<file path="src/rtl/alu_writeback.sv">
// ALU result writeback queue: buffers ALU results with precomputed flags and
// write-enable, delivers them in order to the register file, counts illegal opcodes.
module alu_writeback #(
  parameter int DEPTH = 2
) (
  input  logic        clk,
  input  logic        rst_n,
  input  logic        flush,
  input  logic        in_valid,
  output logic        in_ready,
  input  logic [31:0] in_result,
  input  logic [4:0]  in_opcode,
  input  logic [4:0]  in_rd,
  output logic        out_valid,
  input  logic        out_ready,
  output logic [31:0] out_data,
  output logic [4:0]  out_rd,
  output logic        out_we,
  output logic        out_zero,
  output logic        out_neg,
  output logic [7:0]  err_cnt
);

  localparam int PW = $clog2(DEPTH);
  localparam int CW = $clog2(DEPTH) + 1;

  typedef struct packed {
    logic [31:0] data;
    logic [4:0]  rd;
    logic        we;
    logic        zero;
    logic        neg;
  } entry_t;

  entry_t        mem_q [DEPTH];
  entry_t        mem_d [DEPTH];
  logic [PW-1:0] wr_ptr_q, wr_ptr_d;
  logic [PW-1:0] rd_ptr_q, rd_ptr_d;
  logic [CW-1:0] count_q, count_d;
  logic [7:0]    err_cnt_q, err_cnt_d;

  logic   push;
  logic   pop;
  logic   illegal_op;
  entry_t new_entry;
  entry_t head;

  assign in_ready   = rst_n && !flush && (count_q < CW'(DEPTH));
  assign out_valid  = rst_n && (count_q != '0);
  assign push       = in_valid && in_ready;
  assign pop        = out_valid && out_ready;
  assign illegal_op = (in_opcode >= 5'd16);

  // Flags are captured with the word so they can never drift from out_data.
  always_comb begin
    new_entry.data = in_result;
    new_entry.rd   = in_rd;
    new_entry.we   = !illegal_op && (in_rd != 5'd0);
    new_entry.zero = (in_result == 32'd0);
    new_entry.neg  = in_result[31];
  end

  // DEPTH is a power of two, so pointers wrap by plain overflow.
  always_comb begin
    mem_d     = mem_q;
    wr_ptr_d  = wr_ptr_q;
    rd_ptr_d  = rd_ptr_q;
    count_d   = count_q;
    err_cnt_d = err_cnt_q;
    if (flush) begin
      wr_ptr_d = '0;
      rd_ptr_d = '0;
      count_d  = '0;
    end else begin
      if (push) begin
        mem_d[wr_ptr_q] = new_entry;
        wr_ptr_d        = wr_ptr_q + 1'b1;
        if (illegal_op && (err_cnt_q != 8'hFF)) begin
          err_cnt_d = err_cnt_q + 8'd1;
        end
      end
      if (pop) begin
        rd_ptr_d = rd_ptr_q + 1'b1;
      end
      case ({push, pop})
        2'b10:   count_d = count_q + 1'b1;
        2'b01:   count_d = count_q - 1'b1;
        default: count_d = count_q;
      endcase
    end
  end

  always_ff @(posedge clk) begin
    if (!rst_n) begin
      wr_ptr_q  <= '0;
      rd_ptr_q  <= '0;
      count_q   <= '0;
      err_cnt_q <= '0;
    end else begin
      wr_ptr_q  <= wr_ptr_d;
      rd_ptr_q  <= rd_ptr_d;
      count_q   <= count_d;
      err_cnt_q <= err_cnt_d;
    end
  end

  always_ff @(posedge clk) begin
    mem_q <= mem_d;
  end

  assign head     = mem_q[rd_ptr_q];
  assign out_data = out_valid ? head.data : 32'd0;
  assign out_rd   = out_valid ? head.rd   : 5'd0;
  assign out_we   = out_valid && head.we;
  assign out_zero = out_valid && head.zero;
  assign out_neg  = out_valid && head.neg;
  assign err_cnt  = err_cnt_q;

endmodule

</file>
<file path="config.mk">
export PLATFORM = ihp-sg13g2
export DESIGN_NAME = alu_writeback
export DESIGN_NICKNAME = d
export VERILOG_FILES = /design/src/rtl/alu_writeback.sv
export SDC_FILE = /design/constraint.sdc
export NUM_CORES = 1
export LEC_CHECK = 0
export BUFFER_PORTS_ARGS = -buffer_cell sg13g2_buf_1
export CAP_MARGIN = 10
export CORE_UTILIZATION = 40
export CTS_CLUSTER_SIZE = 4
export DETAILED_ROUTE_END_ITERATION = 16
export GPL_ROUTABILITY_DRIVEN = 0
export SLEW_MARGIN = 25
export SYNTH_ARGS = -nofsm -noshare
export SYNTH_HDL_FRONTEND = slang
export SYNTH_SLANG_ARGS = --single-unit
export TNS_END_PERCENT = 1
</file>
<file path="constraint.sdc">
create_clock -name clk -period 1.99 [get_ports clk]
set_input_delay 0.597 -clock clk [delete_from_list [all_inputs] [get_ports clk]]
set_output_delay 0.597 -clock clk [all_outputs]
set_load 0.02 [all_outputs]
</file>
==> results of run 1 <==
-- metal layers --
| layer | GRT usage (%) | share of wire (%) | up-vias |
|---|---|---|---|
| Metal1 | - | - | 1761 |
| Metal2 | 17.1 | 54 | 1460 |
| Metal3 | 11.0 | 45 | 27 |
| Metal4 | 0 | 0.60 | 0 |
| Metal5 | 0 | 0 | - |
-- cell usage after synthesis, types with 3 or more instances --
cell	number
dfrbpq_1	90
nand2_1	44
nor2_1	9
nor4_1	9
o21ai_1	5
nand4_1	4
nand2b_1	40
mux2_1	80
a21oi_1	47
nand3_1	3
buf_2	6
inv_1	10
nor3_1	4
buf_1	16
-- stage by stage --
| stage | std cells | util (%) |
|---|---|---|
| 4_1_cts | 606 | 52.9 |
| 3_5_place_dp | 583 | 48.7 |
| 6_report | 607 | 53.0 |
| 3_3_place_gp | 583 | 48.7 |
| 5_1_grt | 607 | 53.0 |
| 2_1_floorplan | 478 | - |
-- final timing paths --
| path | to | cells past startpoint | from |
|---|---|---|---|
| hold / removal | mem_q[5] | 2 | mem_q[5] |
| setup reg to reg | mem_q[48] | 4 | count_q[1] |
| setup / recovery | out_data[2] | 6 | rst_n |
| hold reg to reg | mem_q[5] | 2 | mem_q[5] |
-- power breakdown --
group / switching, W / total, W / internal, W
logic: 0.000166 / 0.000391 / 0.000225
registers: 0.000104 / 0.00298 / 0.00287
clock network: 0.000566 / 0.00178 / 0.00121
total: 0.000837 / 0.00515 / 0.00431
-- logic make-up after synthesis --
logic type / after synthesis / synth area share, %
buf+inv: 34 / 3.48
mux: 80 / 18.6
compound gates: 55 / 6.53
other cells: 1 / 0.0929
xor+xnor: 2 / 0.372
simple gates: 127 / 14.5
flops: 90 / 56.4
-- area by class of cell --
| class | count | area [sq um] |
|---|---|---|
| Timing Repair Buffer | 130 | 1010 |
| Clock buffer | 17 | 749 |
| Multi-Input combinational cell | 264 | 3120 |
| Inverter | 10 | 54.4 |
| Fill cell | 1055 | 8910 |
| Tie cell | 90 | 653 |
| Clock inverter | 6 | 32.7 |
| Sequential cell | 90 | 4410 |
-- worst max-delay path, delay by kind of cell --
kind                   cells  cell delay, ns
AOI/OAI and AO/OA          2            0.24
buffers and inverters      4            0.44
-- sequential cells by signal, indices dropped and copies added (netlist names) --
| name | count |
|---|---|
| count_q | 2 |
| err_cnt | 8 |
| mem_q | 78 |
| rd_ptr_q | 1 |
| wr_ptr_q | 1 |
-- repair_timing --
item	CTS	global route
setup buffers	0	1
gates resized for setup	0	3
setup endpoints to repair	0	9
hold endpoints to repair	0	0
==> results.md, run 1 <==
* Critical Path Sink Type: primary output
* Most frequent cells in the layout: buf_1, dfrbpq_1, tiehi
* First-pass GRT wire length at around 24 mm
* R2R Setup Slk at 0.74 ns
* Pwr dens at between 500 and 600 nW/um^2
* Most common cell after layout, fill and taps aside: buf_1
* MaxCap Viol Count at 0
* CTS Buffer Depth at 2
* DR WL Metal3 at 6.66 mm
* Post-DP Area at ~9200 sq um
* Area leader, netlist: dfrbpq_1
* Ant. Diodes at 0
* Root buffer cell: buf_8
* Power Total at slightly above 0.005 W
* DP Wirelength at 11.6 mm
* CP Cell Sequence: buf_1, o21ai_1, buf_8, buf_1, a21oi_1, buf_1
* DR iter-0 viols at 113
* RSZ-0062 raised after global routing: false
* Status: finished, violations left
* Max-fanout violation count at 1
* CP startpoint kind: primary input
* Remaining DRCs at 0
* Post-route cell area at 10000 sq um
* Core Box Area at 18900 sq um
* Number of synthesized register bits at 90
* GR Overflow Total at 0
* Final setup viols at 0
* Setup ws final at 0.108 ns
* Pre-antenna DRT Iters at 4
* Ranking of synthesized cells by area: dfrbpq_1, mux2_1, a21oi_1
* Slew headroom at slightly below 90%
* Ys Warns at 1
* Post-route clock period utilization at 94.6%
* Die Span X at 175 um
* Final Slew Violations at 0
* Metal4 wire length at between 80 and 90 um
* Num CTS Buffers at 17
* Worst-Skew Late Latency at between 0.2 and 0.3 ns
* Fraction of layout cells with a size suffix above 1 at 6.10%
* Largest net degree at the start of global routing at 17
* P_leak at just over 600 nW
* I/O Buffers at 92
* WL per Instance at about 24 um
* Critical setup path kind: in2out
* Final Skew at 0.00397 ns
* Initial antenna violation count at 0
* Max incr delay on CP at 0.15 ns
* DR vias/cell at 5.35
* Starting Density at between 40% and 50%
* Num tapcells at 0
* Crit Path Max Fanout at 6
* Post-synth top area share at a little under three fifths
* Primary FF master, synth: dfrbpq_1
* Setup slack at placement at 0.0558 ns
* Failing checks: max-fanout violations
* Least-Margin Pin Slew at about 0.28 ns
* Vias in the first global route at about 3.5k
* Max Freq at 531 MHz
* GRT Total Usage at 6.86%
* Die ar. at 30500 sq um
* WP data required at approximately 1.4 ns
* Placement Rows at 36
* Tmin final at 1.88 ns
* WHS at 0.293 ns
* Worst-path clk slew at 0.03 ns
* Avg Cell Area, Syn at 20.1 sq um
* Seq/Total Area, Yosys at 56.4%
* Top cell by count, worst path: buf_1
* Nets@finish at 650
* Synth Cell Area at about 7800 sq um
* CTS tree: built
* Vias at between 3k and 4k
* Die height at between 150 and 200 um
* Setup_tns at 0 ns
* Hold buffer count at CTS at 0
* Gate Count Post-Synth at 389
* Metal2 wire length at 8.06 mm
* Distinct cells, synth at 30
* Htree depth at 4
* HP Class: reg2reg
* Layout area overhead at 28.4%
* Peak supply drop at 0.00558 V
* Worst Path Arrival at 1.28 ns
* Critical path's slowest cell: buf_1
* I/O Pins at 97
* Routed WL at around 15 mm
* Final hold vios at 0
* CTS sink count at 90
* Final ANT Viol Nets at 0
No activity file was read; power rests on OpenSTA's default activity.
==> inputs of run 2 (changes only) <==
--- a/config.mk
+++ b/config.mk
@@ -7,6 +7,7 @@
 export LEC_CHECK = 0
 export BUFFER_PORTS_ARGS = -buffer_cell sg13g2_buf_1
 export CAP_MARGIN = 10
+export CORE_ASPECT_RATIO = 0.75
 export CORE_UTILIZATION = 40
 export CTS_CLUSTER_SIZE = 4
 export DETAILED_ROUTE_END_ITERATION = 16
==> constraint.sdc (replaced) <==
create_clock -name clk -period 1.5 [get_ports clk]
set_input_delay 0.45 -clock clk [delete_from_list [all_inputs] [get_ports clk]]
set_output_delay 0.45 -clock clk [all_outputs]
set_load 0.02 [all_outputs]
==> results.md, run 2 (synthesized netlist as in run 1, its figures left out) <==
* Status: finished, violations left
* Failing checks: max-fanout violations
* DR iter-0 viols at 126 (+12%)
* Initial antenna violation count at 0 (unchanged)
* Vias at 3253 (+0.15%)
* Fraction of layout cells with a size suffix above 1 at 20.5% (+14 points)
* Num CTS Buffers at 17 (unchanged)
* Critical path's slowest cell: dfrbpq_2
* Root buffer cell: buf_8
* Die Span X at 196 um (+12%)
* Post-route clock period utilization at around 99%
* Remaining DRCs at 0 (unchanged)
* DP Wirelength at 12.1 mm (+4.6%)
* Starting Density at 41.5% (+0.22 points)
* Critical Path Sink Type: primary output
* P_leak at 582 nW (-5.1%)
* Max reg flops at 78 (unchanged)
* Worst path bufs/invs at 4 (unchanged)
* Core Box Area at 18800 sq um (-0.53%)
* CP delay by family, top: buffers and inverters
* WL per Instance at 25.3 um (+3.9%)
* Setup_tns at 0 ns (unchanged)
* Largest Register: mem_q
* Least-Margin Pin Slew at 0.269 ns (-0.00974 ns)
* RSZ-0062 raised after global routing: true
* Final Skew at 0.00434 ns (+0.000364 ns)
* DR vias/cell at 5.29 (-1.1%)
* Final setup viols at 0 (unchanged)
* Peak supply drop at 0.00753 V (+35%)
* Routed WL at 15.6 mm (+5.2%)
* Nets@finish at 658 (+1.2%)
* Pre-antenna DRT Iters at 4 (unchanged)
* WP data required at 1.05 ns (-0.34 ns)
* GRT Total Usage at 7.02% (+0.17 points)
* CTS tree: built
* Vias in the first global route at 3568 (+1.6%)
* Hold buffer count at CTS at 0 (unchanged)
* First-pass GRT wire length at 24.1 mm (+2.0%)
* Placement Rows at 31 (-14%)
* CTS Buffer Depth at 2 (unchanged)
* CP startpoint kind: register
* Tmin final at 1.49 ns
* Htree depth at 4 (unchanged)
* Fillers at 939 (-11%)
* Die height at 156 um (-11%)
* Max incr delay on CP at 0.19 ns (+0.04 ns)
* Worst-Skew Late Latency at 0.30 ns (about the same)
* Most common cell after layout, fill and taps aside: tiehi
* Worst-path clk slew at 0.03 ns (about the same)
* Max Freq at 670 MHz
* CP Cell Sequence: o21ai_1, buf_4, buf_16, buf_8, a21oi_1, buf_2
* Worst Path Arrival at 1.04 ns (-0.24 ns)
* Final hold vios at 0 (unchanged)
* GR Overflow Total at 0 (unchanged)
* Slew headroom at 89.3% (+0.39 points)
* Die ar. at 30600 sq um (+0.33%)
* Layout area overhead at 41.6%
* HP Class: reg2reg
* Largest net degree at the start of global routing at 17 (unchanged)
* Max-fanout violation count at 1 (unchanged)
* MaxCap Viol Count at 0 (unchanged)
* Pwr dens at 628 nW/um^2 (+22%)
* I/O Buffers at 92 (unchanged)
* Crit Path Max Fanout at 7 (+1)
* Critical setup path kind: reg2out
* Num tapcells at 0 (unchanged)
* Ant. Diodes at 0 (unchanged)
* Final ANT Viol Nets at 0 (unchanged)
* Most frequent cells in the layout: tiehi, dfrbpq_1, mux2_1
* Final Slew Violations at 0 (unchanged)
* CTS sink count at 90 (unchanged)
* I/O Pins at 97 (unchanged)
* WHS at 0.290 ns (-0.00398 ns)
* Power Total at 0.00694 W (+35%)
-- run 2: per-layer routing --
metal | global-route usage (%) | routed length [um]
Metal2 | 16.8 | 8220
Metal3 | 11.9 | 7260
Metal4 | 0 | 101
Metal5 | 0 | 0
-- run 2: final cells by class --
| class | instances | area (sq um) | area share (%) |
|---|---|---|---|
| flip-flops and latches | 90 | 4410 | 39.9 |
| multi-input cells | 264 | 3290 | 29.7 |
| repair buffers | 138 | 1870 | 16.9 |
| clock buffers | 17 | 749 | 6.77 |
| tie cells | 90 | 653 | 5.90 |
| inverters | 10 | 54.4 | 0.492 |
| clock inverters | 6 | 32.7 | 0.295 |
-- run 2: power by group --
| part | switching (W) | internal [W] |
|---|---|---|
| logic | 0.000260 | 0.000366 |
| clock network | 0.000748 | 0.00161 |
| registers | 0.000150 | 0.00381 |
| total | 0.00116 | 0.00578 |
-- run 2: tightest hold or removal path, delay by kind of cell (launching register included) --
kind | cells | cell delay [ns]
DFF | 1 | 0.17
AOI/OAI and AO/OA | 1 | 0.04
and+or+nand+nor | 1 | 0.04
-- run 2: metrics by stage --
step | cells | worst slack, ns | util [%] | area [sq um]
after floorplan | 478 | 0.0624 | - | 8460
after detailed placement | 588 | -0.0975 | 49.8 | 9380
after global routing | 615 | -0.0860 | 58.7 | 11100
final | 615 | 0.00804 | 58.7 | 11100
after global placement | 588 | -0.0804 | 49.8 | 9380
after CTS | 612 | -0.0321 | 54.7 | 10300
-- run 2: what timing repair did --
item	in CTS	in global routing
hold endpoints to repair	0	0
setup buffers	1	3
resized for setup	43	81
pin swaps	1	4
setup endpoints to repair	41	41
-- run 2: path summary, 6_finish.rpt --
kind | endpoint | slack [ns] | cells past startpoint | from
max reg2reg | mem_q[70] | 0.33 | 6 | count_q[1]
max | out_data[26] | 0.008 | 6 | count_q[0]
min reg2reg | mem_q[5] | 0.29 | 2 | mem_q[5]
min | mem_q[5] | 0.29 | 2 | mem_q[5]
==> inputs of run 3 (changes only) <==
--- a/config.mk
+++ b/config.mk
@@ -9,6 +9,7 @@
 export CAP_MARGIN = 10
 export CORE_ASPECT_RATIO = 0.75
 export CORE_UTILIZATION = 40
+export CTS_BUF_LIST = sg13g2_buf_8
 export CTS_CLUSTER_SIZE = 4
 export DETAILED_ROUTE_END_ITERATION = 16
 export GPL_ROUTABILITY_DRIVEN = 0
==> results.md, run 3 (synthesized netlist as in run 1, its figures left out) <==
* Setup slack at placement at -0.0975 ns (unchanged)
* Least-Margin Pin Slew at 0.265 ns (-0.00427 ns)
* Largest Register: mem_q
* Final Skew at 0.00322 ns (-0.00111 ns)
* Max-fanout violation count at 1 (unchanged)
* Max Freq at 679 MHz (+1.3%)
* Max reg flops at 78 (unchanged)
* Setup ws final at 0.0278 ns (+0.0198 ns)
* GR Overflow Total at 0 (unchanged)
* GRT Total Usage at 6.93% (-0.090 points)
* Fraction of layout cells with a size suffix above 1 at 17.6% (-2.9 points)
* Die Span X at 196 um (unchanged)
* Pwr dens at 573 nW/um^2 (-8.8%)
* WHS at 0.292 ns (+0.00256 ns)
* Num CTS Buffers at 17 (unchanged)
* Final Slew Violations at 0 (unchanged)
* Final ANT Viol Nets at 0 (unchanged)
* Placement Rows at 31 (unchanged)
* Htree depth at 4 (unchanged)
* WP data required at 1.05 ns (about the same)
* Die ar. at 30600 sq um (unchanged)
* Initial antenna violation count at 0 (unchanged)
* Critical setup path kind: in2out
* Layout area overhead at 34.5%
* Worst Path Arrival at 1.02 ns (-0.02 ns)
* Largest net degree at the start of global routing at 17 (unchanged)
* DR vias/cell at 5.31 (+0.36%)
* Failing checks: max-fanout violations
* Routed WL at 15.5 mm (-0.52%)
* Internal power at 0.00500 W (-14%)
* Slew headroom at 89.4% (+0.17 points)
* Root buffer cell: buf_8
* First-pass GRT wire length at 23.9 mm (-0.84%)
* Hold buffer count at CTS at 0 (unchanged)
* Die height at 156 um (unchanged)
* DR WL Metal3 at 7.28 mm (+0.23%)
* HP Class: reg2reg
* Metal4 wire length at 137 um (+36%)
* Worst-path clk slew at 0.03 ns (about the same)
* Metal2 wire length at 8.09 mm (-1.6%)
* WL per Instance at 25.3 um (-0.20%)
* Ant. Diodes at 0 (unchanged)
* Critical Path Sink Type: primary output
* Remaining DRCs at 0 (unchanged)
* Psw at 0.00101 W (-12%)
* I/O Pins at 97 (unchanged)
* P_leak at 599 nW (+2.8%)
* Peak supply drop at 0.00634 V (-16%)
* Vias in the first global route at 3566 (-0.056%)
* Placed Instances at 588 (unchanged)
* CTS tree: built
* Tmin final at 1.47 ns (-0.0198 ns)
* Starting Density at 41.5% (unchanged)
* CTS Buffer Depth at 2 (unchanged)
* Core Box Area at 18800 sq um (unchanged)
* Fin cells at 613 (-0.33%)
* Pre-antenna DRT Iters at 4 (unchanged)
* Vias at 3254 (+0.031%)
* Post-DP Area at 9380 sq um (unchanged)
* Final hold vios at 0 (unchanged)
* Post-route cell area at 10500 sq um (-5.0%)
* Clock power frac at 24.1% (-9.8 points)
* CTS sink count at 90 (unchanged)
* Flop pwr share at 65.8% (+8.7 points)
* Num tapcells at 0 (unchanged)
* Switching share of power at 16.9% (+0.18 points)
* Comb power frac at 10.0% (+1.0 points)
* Nets@finish at 656 (-0.30%)
* Most frequent cells in the layout: tiehi, dfrbpq_1, mux2_1
* DR iter-0 viols at 129 (+2.4%)
* Layout Utilization at 55.8% (-3.0 points)
* Post-route clock period utilization at 98.1% (-1.3 points)
* I/O Buffers at 92 (unchanged)
* Status: finished, violations left
* Crit Path Max Fanout at 7 (unchanged)
* Fillers at 989 (+5.3%)
* MaxCap Viol Count at 0 (unchanged)
* RSZ-0062 raised after global routing: true
* Final setup viols at 0 (unchanged)
* DP Wirelength at 12.1 mm (unchanged)
* CP startpoint kind: primary input
* Most common cell after layout, fill and taps aside: tiehi
* Worst-Skew Late Latency at 0.23 ns (-0.07 ns)
-- run 3: cell count changes in the layout (fill, tap and decap cells not counted), sizes merged --
| cell | change |
|---|---|
| buf | -2 |
-- run 3: path summary, 6_finish.rpt --
kind                            slack (ns)  cells after the start      endpoint       start
worst min register to register        0.29                      2      mem_q[5]    mem_q[5]
worst max register to register        0.33                      6     mem_q[70]  count_q[1]
worst min-delay path                  0.29                      2      mem_q[5]    mem_q[5]
worst max-delay path                  0.03                      7  out_data[19]       rst_n
-- run 3: layout make-up --
class                   count  area, sq um  area share [%]
clock buffers              17          401            3.82
clock inverters             6         32.7           0.311
inverters                  10         54.4           0.518
multi-input cells         264         3250            30.9
flip-flops and latches     90         4410            42.0
tie cells                  90          653            6.22
repair buffers            136         1710            16.2
-- run 3: stage by stage --
stage / total power (W) / setup TNS [ns]
4_1_cts: 0.00598 / -0.221
3_5_place_dp: 0.00451 / -1.74
6_report: 0.00602 / 0
2_1_floorplan: 0.00433 / 0
3_3_place_gp: 0.00448 / -1.40
5_1_grt: 0.00624 / -0.359
-- run 3: routing by layer --
metal / vias to the layer above / track usage [%] / part of all wire, %
Metal1: 1771 / - / -
Metal2: 1449 / 16.5 / 52
Metal3: 34 / 11.8 / 47
Metal4: 0 / 0 / 0.88
Metal5: - / 0 / 0
-- run 3: timing repair --
action / CTS / global route
hold endpoints to repair: 0 / 0
resized for setup: 26 / 70
setup endpoints to repair: 41 / 41
setup buffers: 1 / 1
pin swaps: 1 / 2
-- run 3: worst max-delay path: stages --
cell and delay, ns:
buf_16 0.05, o21ai_1 0.04, buf_2 0.12, buf_8 0.10, buf_16 0.08, a21oi_2 0.08
buf_8 0.10
-- run 3: power groups by stage --
stage / clock, W / sequential (W) / combinational (W)
2_1_floorplan: 0 / 0.00393 / 0.000392
3_3_place_gp: 0 / 0.00397 / 0.000509
3_5_place_dp: 0 / 0.00399 / 0.000522
4_1_cts: 0.00149 / 0.00396 / 0.000535
5_1_grt: 0.00158 / 0.00399 / 0.000670
6_report: 0.00145 / 0.00396 / 0.000605
